--- src/rtl/counter_pkg.sv ---
// ----------------------------------------------------------------------------
// counter_pkg
//   Shared definitions for the synchronous up/down modulus counter.
//   - DIR_DOWN / DIR_UP : encodings of the up_dn input.
//   - sel_e             : next-state selector used by counter_next_state.
//   - CALC_W            : widest internal arithmetic width (16-bit counter + 1).
//   - clamp_to_max()    : limits a value to a supplied maximum (MODULUS-1).
//   Optional build macro SYNC_UPDOWN_COUNTER_SATURATE_EN is consumed by
//   counter_next_state; nothing in this package depends on it.
// ----------------------------------------------------------------------------
package counter_pkg;

    localparam logic DIR_DOWN = 1'b0;
    localparam logic DIR_UP   = 1'b1;

    // Largest supported WIDTH is 16, so WIDTH+1 arithmetic never exceeds 17 bits.
    localparam int CALC_W = 17;

    typedef enum logic [1:0] {
        SEL_HOLD = 2'd0,
        SEL_LOAD = 2'd1,
        SEL_INC  = 2'd2,
        SEL_DEC  = 2'd3
    } sel_e;

    // Returns value unless it exceeds max_value, in which case max_value.
    function automatic logic [CALC_W-1:0] clamp_to_max(
        input logic [CALC_W-1:0] value,
        input logic [CALC_W-1:0] max_value
    );
        logic [CALC_W-1:0] result;
        if (value > max_value) begin
            result = max_value;
        end else begin
            result = value;
        end
        return result;
    endfunction

endpackage : counter_pkg

--- src/rtl/counter_next_state.sv ---
// ----------------------------------------------------------------------------
// counter_next_state
//   Purely combinational next-state logic for sync_updown_counter.
//   Priority: load > en (step in up_dn direction) > hold.
//   Parameters:
//     WIDTH   : counter width in bits (1..16)
//     MODULUS : count range 0..MODULUS-1 (2 <= MODULUS <= 2**WIDTH)
//   Ports:
//     count      in  WIDTH  current registered count
//     up_dn      in  1      direction, 1 = up, 0 = down
//     en         in  1      step enable
//     load       in  1      parallel load request
//     load_val   in  WIDTH  value to load (clamped to MODULUS-1)
//     next_count out WIDTH  count for the next edge
//     wrap_next  out 1      next value of the registered wrap pulse
//     tc         out 1      terminal count for the current direction
//   Build option: SYNC_UPDOWN_COUNTER_SATURATE_EN makes stepping past either
//   end hold at that end instead of wrapping; wrap_next is then always 0.
// ----------------------------------------------------------------------------
module counter_next_state
    import counter_pkg::*;
#(
    parameter int WIDTH   = 3,
    parameter int MODULUS = 8
) (
    input  logic [WIDTH-1:0] count,
    input  logic             up_dn,
    input  logic             en,
    input  logic             load,
    input  logic [WIDTH-1:0] load_val,
    output logic [WIDTH-1:0] next_count,
    output logic             wrap_next,
    output logic             tc
);

    // Arithmetic is done one bit wider than the counter so that +1 at the
    // top of a non-power-of-two range is compared against MODULUS-1 before
    // any truncation, and never relies on natural WIDTH overflow.
    localparam logic [WIDTH:0] MAX_W  = (WIDTH+1)'(MODULUS - 1);
    localparam logic [WIDTH:0] ZERO_W = {(WIDTH+1){1'b0}};
    localparam logic [WIDTH:0] ONE_W  = {{WIDTH{1'b0}}, 1'b1};

    if ((WIDTH < 1) || (WIDTH > 16) || (MODULUS < 2) ||
        (MODULUS > (1 << WIDTH))) begin : g_bad_params
        $error("counter_next_state: unsupported WIDTH/MODULUS combination");
    end

    sel_e           sel_s;
    logic [WIDTH:0] count_ext_s;
    logic [WIDTH:0] next_ext_s;
    logic           at_max_s;
    logic           at_zero_s;

    // Terminal-value detection on the zero-extended count.
    always_comb begin
        count_ext_s = {1'b0, count};
        at_max_s    = (count_ext_s == MAX_W);
        at_zero_s   = (count_ext_s == ZERO_W);
    end

    // Select the operation for this edge: load beats stepping beats holding.
    always_comb begin
        sel_s = SEL_HOLD;
        if (load) begin
            sel_s = SEL_LOAD;
        end else if (en) begin
            if (up_dn == DIR_UP) begin
                sel_s = SEL_INC;
            end else begin
                sel_s = SEL_DEC;
            end
        end else begin
            sel_s = SEL_HOLD;
        end
    end

    // Next count and wrap pulse for the selected operation.
    always_comb begin
        next_ext_s = count_ext_s;
        wrap_next  = 1'b0;
        case (sel_s)
            SEL_LOAD: begin
                next_ext_s = (WIDTH+1)'(clamp_to_max(CALC_W'(load_val),
                                                     CALC_W'(MODULUS - 1)));
                wrap_next  = 1'b0;
            end
            SEL_INC: begin
                if (at_max_s) begin
`ifdef SYNC_UPDOWN_COUNTER_SATURATE_EN
                    next_ext_s = MAX_W;
                    wrap_next  = 1'b0;
`else
                    next_ext_s = ZERO_W;
                    wrap_next  = 1'b1;
`endif
                end else begin
                    next_ext_s = count_ext_s + ONE_W;
                    wrap_next  = 1'b0;
                end
            end
            SEL_DEC: begin
                if (at_zero_s) begin
`ifdef SYNC_UPDOWN_COUNTER_SATURATE_EN
                    next_ext_s = ZERO_W;
                    wrap_next  = 1'b0;
`else
                    next_ext_s = MAX_W;
                    wrap_next  = 1'b1;
`endif
                end else begin
                    next_ext_s = count_ext_s - ONE_W;
                    wrap_next  = 1'b0;
                end
            end
            SEL_HOLD: begin
                next_ext_s = count_ext_s;
                wrap_next  = 1'b0;
            end
            default: begin
                next_ext_s = count_ext_s;
                wrap_next  = 1'b0;
            end
        endcase
    end

    // Truncate only after the modulus decision has been made.
    always_comb begin
        next_count = next_ext_s[WIDTH-1:0];
    end

    // Terminal count: a step is pending and the count sits at the end it
    // will leave from; load suppresses it because no step occurs.
    always_comb begin
        tc = 1'b0;
        if (en && !load) begin
            if (up_dn == DIR_UP) begin
                tc = at_max_s;
            end else begin
                tc = at_zero_s;
            end
        end else begin
            tc = 1'b0;
        end
    end

endmodule : counter_next_state

--- src/rtl/sync_updown_counter.sv ---
// ----------------------------------------------------------------------------
// sync_updown_counter
//   Synchronous parameterised modulus up/down counter with parallel load,
//   combinational terminal count and a registered one-cycle wrap pulse.
//   This level holds only the state registers and the reset; all next-state
//   decisions live in counter_next_state.
//   Parameters:
//     WIDTH   : counter / LED bus width (1..16), default 3
//     MODULUS : count range 0..MODULUS-1, default 8
//   Ports:
//     clk      in  1      rising-edge clock
//     rst      in  1      asynchronous active-high reset
//     en       in  1      count enable
//     up_dn    in  1      direction, 1 = up, 0 = down
//     load     in  1      synchronous parallel load
//     load_val in  WIDTH  load value (clamped to MODULUS-1)
//     count    out WIDTH  registered count
//     leds     out WIDTH  registered LED drive, always equal to count
//     tc       out 1      combinational terminal count
//     wrap     out 1      registered pulse in the cycle after a wrap step
//   Build option: define SYNC_UPDOWN_COUNTER_SATURATE_EN to saturate at the
//   ends of the range instead of wrapping (wrap then stays 0).
// ----------------------------------------------------------------------------
module sync_updown_counter
    import counter_pkg::*;
#(
    parameter int WIDTH   = 3,
    parameter int MODULUS = 8
) (
    input  logic             clk,
    input  logic             rst,
    input  logic             en,
    input  logic             up_dn,
    input  logic             load,
    input  logic [WIDTH-1:0] load_val,
    output logic [WIDTH-1:0] count,
    output logic [WIDTH-1:0] leds,
    output logic             tc,
    output logic             wrap
);

    logic [WIDTH-1:0] count_q;
    logic [WIDTH-1:0] count_d;
    logic [WIDTH-1:0] leds_q;
    logic [WIDTH-1:0] leds_d;
    logic             wrap_q;
    logic             wrap_d;
    logic [WIDTH-1:0] next_count_s;
    logic             wrap_next_s;
    logic             tc_s;

    counter_next_state #(
        .WIDTH   (WIDTH),
        .MODULUS (MODULUS)
    ) u_next_state (
        .count      (count_q),
        .up_dn      (up_dn),
        .en         (en),
        .load       (load),
        .load_val   (load_val),
        .next_count (next_count_s),
        .wrap_next  (wrap_next_s),
        .tc         (tc_s)
    );

    // Register inputs; leds is a separate flop so it can drive pads
    // independently while always holding the same value as count.
    always_comb begin
        count_d = next_count_s;
        leds_d  = next_count_s;
        wrap_d  = wrap_next_s;
    end

    // State registers with asynchronous reset; reset discards any pending step.
    always_ff @(posedge clk or posedge rst) begin
        if (rst) begin
            count_q <= {WIDTH{1'b0}};
            leds_q  <= {WIDTH{1'b0}};
            wrap_q  <= 1'b0;
        end else begin
            count_q <= count_d;
            leds_q  <= leds_d;
            wrap_q  <= wrap_d;
        end
    end

    // Drive outputs.
    always_comb begin
        count = count_q;
        leds  = leds_q;
        wrap  = wrap_q;
        tc    = tc_s;
    end

endmodule : sync_updown_counter

--- config.mk ---
export PLATFORM = asap7
export DESIGN_NAME = sync_updown_counter
export DESIGN_NICKNAME = d
export VERILOG_FILES = /design/src/rtl/counter_pkg.sv /design/src/rtl/counter_next_state.sv /design/src/rtl/sync_updown_counter.sv
export SDC_FILE = /design/constraint.sdc
export NUM_CORES = 1
export LEC_CHECK = 0
export BUFFER_PORTS_ARGS = -buffer_cell BUFx2_ASAP7_75t_R
export CORE_AREA = 2 2 6.1 6.3
export CORNER = TC
export DETAILED_ROUTE_END_ITERATION = 7
export DIE_AREA = 0 0 8.1 8.3
export SLEW_MARGIN = 20
export SYNTH_ARGS = -nofsm -noshare
export SYNTH_HDL_FRONTEND = slang
export SYNTH_SLANG_ARGS = --single-unit
--- constraint.sdc ---
# times in ps, capacitances in fF
create_clock -name clk -period 240 [get_ports clk]
set_input_delay 0 -clock clk [delete_from_list [all_inputs] [get_ports clk]]
set_output_delay 0 -clock clk [all_outputs]
set_load 0.5 [all_outputs]
--- asap7_excerpts/config.mk ---
# From asap7/config.mk (excerpt)
# The design's config.mk overrides what is set with ?=.
export DONT_USE_CELLS          = *x1p*_ASAP7* *xp*_ASAP7*
export DONT_USE_CELLS          += SDF* ICG*
export IO_PLACER_H             ?= M4
export IO_PLACER_V             ?= M5
export PLACE_DENSITY ?= 0.60
export MIN_ROUTING_LAYER       ?= M2
export MIN_CLK_ROUTING_LAYER   ?= M4
export MAX_ROUTING_LAYER       ?= M7
--- asap7_excerpts/tech.lef ---
# From asap7/lef/asap7_tech_1x_201209.lef (excerpt)
LAYER M2
  TYPE ROUTING ;
  DIRECTION HORIZONTAL ;
  WIDTH 0.018 ;
  PITCH 0.045 0.036 ;
END M2
LAYER M3
  TYPE ROUTING ;
  DIRECTION VERTICAL ;
  PITCH 0.036 ;
  WIDTH 0.018 ;
END M3
LAYER M4
  TYPE ROUTING ;
  DIRECTION HORIZONTAL ;
  PITCH 0.048 ;
  WIDTH 0.024 ;
END M4
LAYER M5
  TYPE ROUTING ;
  DIRECTION VERTICAL ;
  PITCH 0.048 ;
  WIDTH 0.024 ;
END M5
LAYER M6
  TYPE ROUTING ;
  DIRECTION HORIZONTAL ;
  PITCH 0.064 ;
  WIDTH 0.032 ;
END M6
LAYER M7
  TYPE ROUTING ;
  DIRECTION VERTICAL ;
  PITCH 0.064 ;
  WIDTH 0.032 ;
  TYPE ROUTING ;
  DIRECTION VERTICAL ;
END M7
# From asap7/lef/asap7sc7p5t_28_R_1x_220121a.lef (excerpt)
SITE asap7sc7p5t
  CLASS CORE ;
  SIZE 0.054 BY 0.270 ;
END asap7sc7p5t
--- asap7_excerpts/setRC.tcl ---
# From asap7/setRC.tcl (excerpt)
# Resistance in kohm and capacitance in fF, per um of wire. Final timing uses extracted values instead.
set_layer_rc -layer M2 -resistance 4.62311E-02 -capacitance 1.84542E-01
set_layer_rc -layer M3 -resistance 3.63251E-02 -capacitance 1.53955E-01
set_layer_rc -layer M4 -resistance 2.03083E-02 -capacitance 1.89434E-01
set_layer_rc -layer M5 -resistance 1.93005E-02 -capacitance 1.71593E-01
set_layer_rc -layer M6 -resistance 1.18619E-02 -capacitance 1.76146E-01
set_layer_rc -layer M7 -resistance 1.25311E-02 -capacitance 1.47030E-01
set_wire_rc -signal -resistance 3.23151E-02 -capacitance 1.73323E-01
set_wire_rc -clock -resistance 5.13971E-02 -capacitance 1.44549E-01
--- asap7_excerpts/cells.lib ---
/* An excerpt, not the whole library; the values are those that the flow read. It holds, for a
   selection of cell families, the type with the most instances after synthesis (run 1). It also
   covers part of the worst setup path after synthesis (run 1). Delay tables are given for some arcs
   of that path. Of an arc's conditions, only those that set its delay on the path are kept. All
   files have the units and conditions of the first. Other cells, attributes and tables are omitted.
   */
/* asap7/lib/NLDM/asap7sc7p5t_AO_RVT_TT_nldm_211120.lib.gz */
library (asap7sc7p5t_AO_RVT_TT_nldm_211120) {
  delay_model : table_lookup;
  capacitive_load_unit (1,ff);
  leakage_power_unit : "1pW";
  time_unit : "1ps";
  voltage_unit : "1V";
  nom_temperature : 25;
  nom_voltage : 0.7;
  operating_conditions (PVT_0P7V_25C) {
    process : 1;
    temperature : 25;
    voltage : 0.7;
  }
  cell (AO21x1_ASAP7_75t_R) {
    area : 0.08748;
    leakage_power () {
      value : 121.333;
    }
    pin (Y) {
      direction : output;
      function : "(A1 * A2) + (B)";
    }
    pin (A1) {
      direction : input;
      capacitance : 0.556025;
      rise_capacitance : 0.556025;
      fall_capacitance : 0.547479;
    }
    pin (A2) {
      direction : input;
      capacitance : 0.57002;
      rise_capacitance : 0.57002;
      fall_capacitance : 0.56961;
    }
    pin (B) {
      direction : input;
      capacitance : 0.570737;
      rise_capacitance : 0.56451;
      fall_capacitance : 0.570737;
    }
  }
}
/* asap7/lib/NLDM/asap7sc7p5t_INVBUF_RVT_TT_nldm_220122.lib.gz */
library (asap7sc7p5t_INVBUF_RVT_TT_nldm_211120) {
  cell (INVx1_ASAP7_75t_R) {
    area : 0.04374;
    leakage_power () {
      value : 51.1588;
    }
    pin (Y) {
      direction : output;
      function : "!A";
    }
    pin (A) {
      direction : input;
      capacitance : 0.619928;
      rise_capacitance : 0.619928;
      fall_capacitance : 0.619647;
    }
  }
}
/* asap7/lib/NLDM/asap7sc7p5t_OA_RVT_TT_nldm_211120.lib.gz */
library (asap7sc7p5t_OA_RVT_TT_nldm_211120) {
  lu_table_template (delay_template_7x7_x1) {
    variable_1 : input_net_transition;
    variable_2 : total_output_net_capacitance;
  }
  cell (OA211x2_ASAP7_75t_R) {
    area : 0.11664;
    pin (Y) {
      direction : output;
      function : "(A1 * B * C) + (A2 * B * C)";
      timing () {
        related_pin : "B";
        timing_sense : positive_unate;
        timing_type : combinational;
        when : "(A1 * A2 * C)";
        cell_fall (delay_template_7x7_x1) {
          index_1 ("5, 10, 20, 40, 80, 160, 320");
          index_2 ("1.44, 2.88, 5.76, 11.52, 23.04, 46.08, 92.16");
          values ( \
            "35.09, 39.0991, 45.5272, 56.2338, 75.6081, 113.393, 188.486", \
            "36.8354, 40.8781, 47.2683, 57.9714, 77.4708, 115.231, 190.341", \
            "40.1358, 44.159, 50.5925, 61.3056, 80.8182, 118.601, 193.693", \
            "47.7278, 51.6978, 58.1822, 68.9126, 88.4301, 126.244, 201.343", \
            "61.6576, 65.7377, 72.195, 82.9658, 102.491, 140.269, 215.308", \
            "82.877, 87.5061, 94.5731, 105.796, 125.486, 163.275, 238.28", \
            "113.474, 118.779, 126.622, 138.773, 158.961, 196.839, 271.905" \
          );
        }
      }
    }
    pin (A1) {
      direction : input;
      capacitance : 0.488092;
      rise_capacitance : 0.483123;
      fall_capacitance : 0.488092;
    }
    pin (A2) {
      direction : input;
      capacitance : 0.516908;
      rise_capacitance : 0.516651;
      fall_capacitance : 0.516908;
    }
    pin (B) {
      direction : input;
      capacitance : 0.393812;
      rise_capacitance : 0.393812;
      fall_capacitance : 0.387549;
    }
    pin (C) {
      direction : input;
      capacitance : 0.404454;
      rise_capacitance : 0.404454;
      fall_capacitance : 0.395856;
    }
  }
}
/* asap7/lib/NLDM/asap7sc7p5t_SEQ_RVT_TT_nldm_220123.lib */
library (asap7sc7p5t_SEQ_RVT_TT_nldm_220123) {
  lu_table_template (delay_template_7x7) {
    variable_1 : input_net_transition;
    variable_2 : total_output_net_capacitance;
  }
  cell (DFFASRHQNx1_ASAP7_75t_R) {
    area : 0.37908;
    leakage_power () {
      value : 288.555;
    }
    pin (QN) {
      direction : output;
      function : "IQN";
      timing () {
        related_pin : "CLK";
        timing_sense : non_unate;
        timing_type : rising_edge;
        cell_fall (delay_template_7x7) {
          index_1 ("5, 10, 20, 40, 80, 160, 320");
          index_2 ("0.72, 1.44, 2.88, 5.76, 11.52, 23.04, 46.08");
          values ( \
            "52.3163, 58.133, 67.2161, 80.6453, 102.26, 141.037, 216.121", \
            "54.0278, 59.8579, 68.9454, 82.3745, 103.994, 142.767, 217.848", \
            "57.3852, 63.2169, 72.3062, 85.7377, 107.359, 146.133, 221.215", \
            "63.0432, 68.8819, 77.9739, 91.4094, 113.046, 151.79, 226.828", \
            "71.2421, 77.1001, 86.1947, 99.6339, 121.274, 160.028, 235.072", \
            "82.509, 88.3227, 97.4044, 110.844, 132.466, 171.227, 246.26", \
            "97.6352, 103.419, 112.47, 125.896, 147.549, 186.348, 261.403" \
          );
        }
      }
    }
    pin (CLK) {
      direction : input;
      capacitance : 0.462899;
      rise_capacitance : 0.462899;
      fall_capacitance : 0.461096;
    }
    pin (D) {
      direction : input;
      capacitance : 0.561679;
      rise_capacitance : 0.561679;
      fall_capacitance : 0.558755;
    }
    pin (RESETN) {
      direction : input;
      capacitance : 0.73979;
      rise_capacitance : 0.73979;
      fall_capacitance : 0.737324;
    }
    pin (SETN) {
      direction : input;
      capacitance : 1.07945;
      rise_capacitance : 1.07724;
      fall_capacitance : 1.07945;
    }
    ff (IQN,IQNN) {
      clear : "!SETN";
      clocked_on : "CLK";
      next_state : "!D";
      preset : "!RESETN";
    }
  }
}
/* asap7/lib/NLDM/asap7sc7p5t_SIMPLE_RVT_TT_nldm_211120.lib.gz */
library (asap7sc7p5t_SIMPLE_RVT_TT_nldm_211120) {
  lu_table_template (delay_template_7x7_x1) {
    variable_1 : input_net_transition;
    variable_2 : total_output_net_capacitance;
  }
  cell (OR5x1_ASAP7_75t_R) {
    area : 0.11664;
    pin (Y) {
      direction : output;
      function : "(A) + (B) + (C) + (D) + (E)";
      timing () {
        related_pin : "D";
        timing_sense : positive_unate;
        timing_type : combinational;
        cell_fall (delay_template_7x7_x1) {
          index_1 ("5, 10, 20, 40, 80, 160, 320");
          index_2 ("0.72, 1.44, 2.88, 5.76, 11.52, 23.04, 46.08");
          values ( \
            "44.6908, 49.2115, 56.4954, 68.3549, 88.8618, 127.063, 201.907", \
            "45.8259, 50.3696, 57.6235, 69.4994, 90.048, 128.197, 203.048", \
            "47.8468, 52.3726, 59.6515, 71.5095, 92.0576, 130.219, 205.047", \
            "51.3961, 55.9351, 63.1926, 75.0521, 95.6129, 133.757, 208.621", \
            "56.8545, 61.5112, 68.937, 80.9289, 101.544, 139.736, 214.59", \
            "64.6444, 69.4907, 77.1637, 89.4684, 110.467, 149.096, 224.027", \
            "76.0607, 81.3462, 89.5397, 102.439, 123.923, 162.694, 238.036" \
          );
        }
      }
    }
    pin (A) {
      direction : input;
      capacitance : 0.516661;
      rise_capacitance : 0.516661;
      fall_capacitance : 0.515297;
    }
    pin (B) {
      direction : input;
      capacitance : 0.469667;
      rise_capacitance : 0.458156;
      fall_capacitance : 0.469667;
    }
    pin (C) {
      direction : input;
      capacitance : 0.468006;
      rise_capacitance : 0.456165;
      fall_capacitance : 0.468006;
    }
    pin (D) {
      direction : input;
      capacitance : 0.468636;
      rise_capacitance : 0.457041;
      fall_capacitance : 0.468636;
    }
    pin (E) {
      direction : input;
      capacitance : 0.505944;
      rise_capacitance : 0.493509;
      fall_capacitance : 0.505944;
    }
  }
}
# == The excerpt's cells in the synthesized netlist (run 1) ==
# synth_cells_by_type
lib_cell,count,area_um2
INVx1,7,0.306
DFFASRHQNx1,4,1.516
AO21x1,3,0.262
OA211x2,1,0.117
OR5x1,1,0.117
other types (15),22,2.435
total,38,4.753

# == Worst setup path after synthesis (run 1), arc by arc ==
# Ideal clock, no wire load.
# synth_path_start
path_kind,flip-flop to flip-flop
launch_clock_arrival_ps,0.0
# synth_arcs
lib_cell,pins,edges,input_slew_ps,fanout,output_load_fF,cell_delay_ps,out_arrival_ps
DFFASRHQNx1,CLK to QN,rise to fall,0.0,5,3.98,70.6,70.6
OA21x2,A2 to Y,fall to fall,45.1,1,0.47,33.0,103.6
OR5x1,D to Y,fall to fall,9.1,1,0.39,43.5,147.2
OA211x2,B to Y,fall to fall,13.7,1,1.10,37.1,184.2
OAI21x1,A1 to Y,fall to rise,14.4,1,0.56,12.6,196.8
# synth_capture
arrival_time_ps,196.8
required_ps,216.8
path_slack_ps,19.9

==> results of run 1 <==
where the power goes:
group / leakage [nW] / internal [mW] / switching (mW)
Sequential: 0.668 / 0.0176 / 0.00389
Clock: 0.205 / 0.0125 / 0.00742
Combinational: 3.59 / 0.0174 / 0.0110
area by class of cell:
type	count	area, um2
inverter	7	0.3062
fill	105	8.967
tie	4	0.1750
timing repair buffer	23	1.691
multi-input combinational	21	2.435
sequential	4	1.516
tap	30	0.8748
clock buffer	3	0.2187
flip-flops by register name, indices dropped and copies added (netlist names):
| name | flops |
|---|---|
| count | 3 |
| wrap | 1 |
critical path: stages (launching register included):
cell and delay [ps]:
DFFASRHQNx1 84, OA21x2 34, OR5x1 44, OA211x2 38
OAI21x1 13
through the flow:
step	worst slack, ps	std cells	area [um2]	hold slack [ps]
2_1_floorplan	19.95	41	4.884	-12.55
3_3_place_gp	10.08	82	6.488	7.666
3_5_place_dp	6.327	82	6.488	7.037
4_1_cts	8.023	92	7.217	1.084
5_1_grt	1.208	92	7.217	2.540
6_report	7.212	92	7.217	1.967
logic make-up after synthesis:
family / Yosys count / share of synthesized area (%)
buffers and inverters: 12 / 15.95
flip-flops: 4 / 31.90
AO/OA/AOI/OAI: 8 / 18.71
AND/OR/NAND/NOR: 9 / 19.02
other: 1 / 0.9202
XOR/XNOR: 4 / 13.50
synth_stat cells:
cell	instances	area share, %
AND2x2	1	1.8
AO21x1	3	5.5
AOI211x1	1	3.7
BUFx2	3	4.6
BUFx3	1	1.8
BUFx6f	1	3.1
DFFASRHQNx1	4	32
INVx1	7	6.4
NAND2x1	3	5.5
NOR2x1	1	1.8
NOR3x1	1	3.4
OA211x2	1	2.5
OA21x2	1	2.1
OAI21x1	2	4.9
OR3x1	1	1.8
OR4x1	1	2.1
OR5x1	1	2.5
TIEHIx1	1	0.92
XNOR2x2	2	6.7
XOR2x2	2	6.7
worst paths after layout:
check | to
min in group asynchronous | count[2]
worst max-delay path | count[2]
worst min-delay path | wrap
worst max register to register | count[2]
max in group asynchronous | count[0]
worst min register to register | count[2]
routing by layer:
metal	share of wire [%]	global-route usage, %
M3	39	3.110
M5	8.9	1.556
M6	0	0
M2	37	3.946
M4	14	1.740
M7	0	0
==> flow_metrics.tcl, run 1 <==
set metrics [dict create \
    post-cts-setup-buffers 0 \
    cts-root-buf "BUFx2" \
    slew_headroom_pct 78.24 \
    crit_start "count[0]" \
    r2r_start "count[0]" \
    route.detailed.drc 0 \
    final_common_cell "BUFx2" \
    ctsResizeCount 0 \
    diodes 0 \
    cellLeakagePower_nw 4.461 \
    place.gp.congestion 0.4871 \
    crit_type "register to register" \
    hp-start "en" \
    grt_max_degree 10 \
    area_growth_syn_to_layout_pct 51.84 \
    hold_class "input pin to register" \
    synth_warnings 1 \
    dieWidth_um 8.100 \
    cts.clk_slew.worst_paths_ps 10 \
    totalWireLength_um 101 \
    max_freq_ghz 4.296 \
    grt-ovfl-total 0 \
    final_cell_mix "BUFx2, INVx1, DFFASRHQNx1, TIEHIx1" \
    seq_area_frac_synth_pct 31.90 \
    outcome "finished clean" \
    wl_m3_um 39 \
    path_max_fanout 7 \
    power_density_mw_per_mm2 9678 \
    cts_buffers 3 \
    row_count 15 \
    vias 386 \
    wl_per_cell_um 1.098 \
    fin_crit_sh_pct 97.00 \
    arrival_ps 248 \
    worstMarginPinSlew_ps 69.62 \
    m2_length_um 37 \
    drt-pass1-iter-count 2 \
    syn_area_um2 4.753 \
    rsz0062_at_grt "false" \
    die_area_um2 67.23 \
    die_h_um 8.300 \
    final_hold_viol_count 0 \
    cap_violations 0 \
    final_util_pct 44.59 \
    drt_iter0_markers 1 \
    final_max_slew_viol_count 0 \
    clk-insertion-delay-late_ps 34 \
    setup_viol_count_final 0 \
    fin_total_pwr_uw 69.85 \
    cts_tree "built" \
    h-tree-depth 1 \
    ys_ff_latch 4 \
    portBuffers 15 \
    required_ps 255 \
    num_io_pins 16 \
    layout-drive-gt1-share_pct 53.23 \
    syn_area_per_cell_um2 0.1251 \
    clock_path_buffers 2 \
    dp_hpwl_um 88.10 \
    netlist-cell-type-count 20 \
    cts_hold_buf 7 \
    wl_m4_um 14 \
    fin_worst_skew_ps 0.7280 \
    cts.sink_count 4 \
    whs_path_depth 3 \
    groute.usage.overall_pct 2.058 \
    reg2reg_setup_slack_ps 7 \
    fin_setup_tns_ps 0 \
    syn_inst 38 \
    viasPerCell 4.196 \
    start_util_pct 29.37 \
    nets 72 \
    grt_pass1_wl_um 173 \
    period_minus_slack_ps 232.8 \
    reg2regPathDepth 4 \
    critPathCaptureType "register" \
    cp-start-kind "register" \
    drtAntennaViolNets 0 \
    vdd_ir_drop_max_uv 2194 \
    coreArea_um2 16.18 \
    grt_pass1_vias 378 \
]
(Power assumes the default switching activity.)
==> run 2: changes to the inputs <==
Settings changed: BUFFER_PORTS_ARGS -buffer_cell BUFx2_ASAP7_75t_R to not set, DONT_BUFFER_PORTS set to 1.
==> run 2 against run 1 <==
Compared with the run above: critical endpoint unchanged; sequential power is 5% lower; clock skew about the same; highest routed layer unchanged; worst setup slack improved by 10 ps; die area did not move; first-iteration DRC count grew to 9.0 times the previous value; flip-flop and latch count stayed put.
==> flow_metrics.tcl, run 2 (synthesized netlist as in run 1, its figures left out) <==
set metrics [dict create \
    diodes 0 \
    cp-start-kind "register" \
    p_switching_uw 21.39 \
    route.detailed.drc 0 \
    fin_crit_sh_pct 92.63 \
    cts.sink_count 4 \
    coreArea_um2 16.18 \
    cap_violations 0 \
    vias 365 \
    critPathCaptureType "register" \
    die_h_um 8.300 \
    dp_hpwl_um 82.50 \
    viasPerCell 4.148 \
    drt_iter0_markers 9 \
    vdd_ir_drop_max_uv 1692 \
    setup_ws_ps 17.69 \
    max_freq_ghz 4.498 \
    period_minus_slack_ps 222.3 \
    place_ws_ps 16.04 \
    arrival_ps 237 \
    required_ps 255 \
    row_count 15 \
    cts.clk_slew.worst_paths_ps 10 \
    slowest_stage "DFFASRHQNx1" \
    grt_pass1_wl_um 175 \
    cts-root-buf "BUFx2" \
    place_area_um2 5.657 \
    start_util_pct 29.37 \
    dpl.cell_count 70 \
    setup_viol_count_final 0 \
    clock_path_buffers 2 \
    rsz0062_at_grt "false" \
    crit_chain "OA21x2, OR5x1, OA211x2, OAI21x1" \
    final_hold_viol_count 0 \
    cpLargestDelayFamily "compound AO/OA/AOI/OAI gates" \
    slew_headroom_pct 84.41 \
    clock_power_share_pct 29.4 \
    groute.usage.overall_pct 2.130 \
    p_comb_share_pct 40.6 \
    drt-pass1-iter-count 2 \
    die_area_um2 67.23 \
    portBuffers 0 \
    layout-drive-gt1-share_pct 50.00 \
    switching_share_pct 31.45 \
    p_int_uw 46.63 \
    max_stage_delay_ps 73 \
    crit_type "register to register" \
    final_cell_mix "BUFx2, INVx1, DFFASRHQNx1, TIEHIx1, BUFx3" \
    cts_tree "built" \
    clk-insertion-delay-late_ps 34 \
    outcome "finished clean" \
    h-tree-depth 1 \
    grt-ovfl-total 0 \
    dieWidth_um 8.100 \
    p_seq_share_pct 29.9 \
    fin_cells 88 \
    final_util_pct 43.06 \
    area_growth_syn_to_layout_pct 46.63 \
    power_density_mw_per_mm2 9762 \
    nets 68 \
    place.gp.congestion 0.5122 \
    fin_setup_tns_ps 0 \
    final_max_slew_viol_count 0 \
    fin_worst_skew_ps 0.7670 \
    hold_class "input pin to register" \
    wl_per_cell_um 1.136 \
    cts_buffers 3 \
    grt_pass1_vias 399 \
    cellLeakagePower_nw 4.271 \
    path_max_fanout 4 \
    num_io_pins 16 \
    ctsResizeCount 0 \
    final_area_um2 6.969 \
    totalWireLength_um 100 \
    drtAntennaViolNets 0 \
    final_common_cell "BUFx2" \
    largest_reg_flops 3 \
    crit_buf_inv 0 \
    grt_max_degree 9 \
    worstMarginPinSlew_ps 49.89 \
]
[run 2: changes by cell type in the layout (fill, tap and decap cells not counted), sizes merged]
cell,before,now
BUF,26,22
[run 2: repair_timing]
item,CTS,global route
hold buffers,15,0
setup buffers,0,0
hold endpoints to repair,8,0
[run 2: power groups by stage]
| stage | combinational (mW) | sequential (mW) | clock (mW) |
|---|---|---|---|
| CTS | 0.0279 | 0.0204 | 0.0201 |
| finish | 0.0276 | 0.0204 | 0.0200 |
| global route | 0.0293 | 0.0207 | 0.0216 |
| detailed placement | 0.0226 | 0.0207 | 0 |
| floorplan | 0.0220 | 0.0204 | 0 |
| global placement | 0.0225 | 0.0206 | 0 |
[run 2: cell type report]
class                           count  area, um2
Multi-Input combinational cell     21      2.435
Timing Repair Buffer               19      1.443
Clock buffer                        3     0.2187
Sequential cell                     4      1.516
Fill cell                          95      9.215
Tap cell                           30     0.8748
Tie cell                            4     0.1750
Inverter                            7     0.3062
[run 2: final timing paths]
kind | start | to | slack [ps] | cells past startpoint
worst max-delay path | count[1] | count[2] | 18 | 4
worst min-delay path | load | count[2] | 0.07 | 3
worst max register to register | count[1] | count[2] | 18 | 4
worst min register to register | count[2] | count[2] | 102 | 3
max in group asynchronous | rst | count[0] | 208 | 5
min in group asynchronous | rst | count[2] | 15 | 5
[run 2: per-layer routing]
layer	routed length, um	track usage [%]	up-vias
M6	0	0	0
M2	32	3.629	179
M1	-	-	154
M7	0	0	-
M3	41	3.668	20
M4	13	1.140	12
M5	11	2.240	0
[run 2: per-stage QoR]
step | hold slack (ps) | total power [mW]
final | 0.07487 | 0.06803
after global routing | 0.6332 | 0.07161
after CTS | 0.1803 | 0.06847
after detailed placement | -10.77 | 0.04325
after global placement | -11.18 | 0.04316
after floorplan | -12.55 | 0.04236
[run 2: worst register-to-register path, delay by kind of cell (launching register included)]
| family | cells | stage delay (ps) |
|---|---|---|
| and+or+nand+nor | 1 | 45 |
| AOI/OAI and AO/OA | 3 | 85 |
| DFF | 1 | 73 |
==> run 3: changes to the inputs <==
--- a/config.mk
+++ b/config.mk
@@ -11,4 +11,5 @@
 export DIE_AREA = 0 0 8.1 8.3
 export DONT_BUFFER_PORTS = 1
+export GPL_TIMING_DRIVEN = 0
 export SLEW_MARGIN = 20
 export SYNTH_ARGS = -nofsm -noshare
==> constraint.sdc (replaced) <==
# times in ps, capacitances in fF
create_clock -name clk -period 240 [get_ports clk]
set_input_delay 24 -clock clk [delete_from_list [all_inputs] [get_ports clk]]
set_output_delay 24 -clock clk [all_outputs]
set_load 0.5 [all_outputs]
==> run 3 against run 2 <==
Compared with the run above: final cell count is 10% lower; clock-buffer cell count stayed put; design area is 9.0% lower; via count is 6.3% lower; combinational power is 10% lower; clock power hardly changed; total power is 3.9% lower; clock skew is 0.20 ps higher; routed wire length is 5.0% lower; maximum frequency is 2.5% lower; sequential share of layout area is 2.2 points higher; largest cell class unchanged.
==> flow_metrics.tcl, run 3 (synthesized netlist as in run 1, its figures left out) <==
set metrics [dict create \
    regArea_um2 1.516 \
    clock_path_buffers 2 \
    groute.usage.overall_pct 1.890 \
    rsz0062_at_grt "false" \
    cap_violations 0 \
    cp-start-kind "register" \
    vdd_ir_drop_max_uv 2281 \
    cellLeakagePower_nw 3.593 \
    p_int_uw 44.57 \
    slowest_stage "DFFASRHQNx1" \
    drt-pass1-iter-count 2 \
    vias 342 \
    viasPerCell 4.329 \
    hold_slack_ps 2.996 \
    crit_type "register to register" \
    max_freq_ghz 4.386 \
    max_stage_delay_ps 77 \
    grt_pass1_vias 337 \
    cts_tree "built" \
    fin_cells 79 \
    fin_total_pwr_uw 65.40 \
    crit_chain "OA21x2, OR5x1, OA211x2, OAI21x1" \
    slew_headroom_pct 80.64 \
    clock_power_share_pct 30.7 \
    cpLargestDelayFamily "compound AO/OA/AOI/OAI gates" \
    route.detailed.drc 0 \
    portBuffers 0 \
    setup_ws_ps 12.01 \
    final_area_um2 6.342 \
    fin_crit_sh_pct 94.99 \
    diodes 0 \
    hp-start "en" \
    layout-drive-gt1-share_pct 40.82 \
    final_hold_viol_count 0 \
    grt_pass1_wl_um 150 \
    p_switching_uw 20.83 \
    crit_buf_inv 0 \
    totalWireLength_um 95 \
    cts-root-buf "BUFx2" \
    drtAntennaViolNets 0 \
    fin_worst_skew_ps 0.9663 \
    nFillCells 98 \
    setup_viol_count_final 0 \
    largest_reg_flops 3 \
    h-tree-depth 1 \
    power_density_mw_per_mm2 10310 \
    dpl.cell_count 71 \
    arrival_ps 243 \
    num_io_pins 16 \
    nets 59 \
    wl_per_cell_um 1.203 \
    cts_hold_buf 5 \
    drt_iter0_markers 6 \
    die_area_um2 67.23 \
    period_minus_slack_ps 228.0 \
    place.gp.congestion 0.4806 \
    worstMarginPinSlew_ps 61.96 \
    place_ws_ps 11.85 \
    grt_max_degree 10 \
    final_cell_mix "BUFx2, INVx1, DFFASRHQNx1, TIEHIx1" \
    r2r_start "count[1]" \
    grt-ovfl-total 0 \
    coreArea_um2 16.18 \
    switching_share_pct 31.85 \
    area_growth_syn_to_layout_pct 33.44 \
    die_h_um 8.300 \
    outcome "finished clean" \
    row_count 15 \
    fin_setup_tns_ps 0 \
    final_util_pct 39.19 \
    dieWidth_um 8.100 \
    clk-insertion-delay-late_ps 34 \
    cts_buffers 3 \
    p_seq_share_pct 31.4 \
    final_max_slew_viol_count 0 \
    final_common_cell "BUFx2" \
    ctsResizeCount 0 \
    cts.sink_count 4 \
    place_area_um2 5.759 \
    p_comb_share_pct 37.9 \
    required_ps 255 \
    crit_start "count[1]" \
    post-cts-setup-buffers 0 \
    cts.clk_slew.worst_paths_ps 9 \
    start_util_pct 29.37 \
    hold_class "input pin to register" \
    dp_hpwl_um 82.30 \
    multi_input_area_um2 2.435 \
    critPathCaptureType "register" \
    path_max_fanout 5 \
]
[run 3: cell types whose count changed in the layout (fill, tap and decap cells not counted), sizes merged]
cell	before	now
BUF	22	13
[run 3: layout make-up]
class / instances / share of cell area [%]
buffer: 5 / 7.126
clock buffer: 3 / 3.448
inverter: 7 / 4.828
multi-input combinational: 21 / 38.39
sequential: 4 / 23.91
tap: 30 / 13.79
tie: 4 / 2.759
timing repair buffer: 5 / 5.747
[run 3: final timing paths]
check                                 to  slack (ps)  cells after the start
worst max-delay path            count[2]          12                      4
worst min register to register  count[2]          93                      2
worst min-delay path                wrap           3                      2
min in group asynchronous           wrap           5                      3
worst max register to register  count[2]          12                      4
max in group asynchronous       count[0]         219                      3
[run 3: worst reg2reg max path, stage delays in order (launching register included)]
cell	delay [ps]
DFFASRHQNx1	77
OA21x2	36
OR5x1	44
OA211x2	38
OAI21x1	13
[run 3: power by group through the flow]
stage	clock, mW	combinational [mW]	sequential (mW)
floorplan	0	0.0220	0.0204
global placement	0	0.0236	0.0208
detailed placement	0	0.0236	0.0208
CTS	0.0206	0.0252	0.0206
global route	0.0212	0.0263	0.0208
finish	0.0200	0.0248	0.0206
[run 3: layer usage]
metal	vias to the layer above	global-route usage [%]	share of wire, %	routed length (um)
M3	27	2.739	37	35
M5	0	2.178	13	12
M4	10	1.140	16	15
M2	169	3.521	34	32
M1	136	-	-	-
M7	-	0	0	0
M6	0	0	0	0
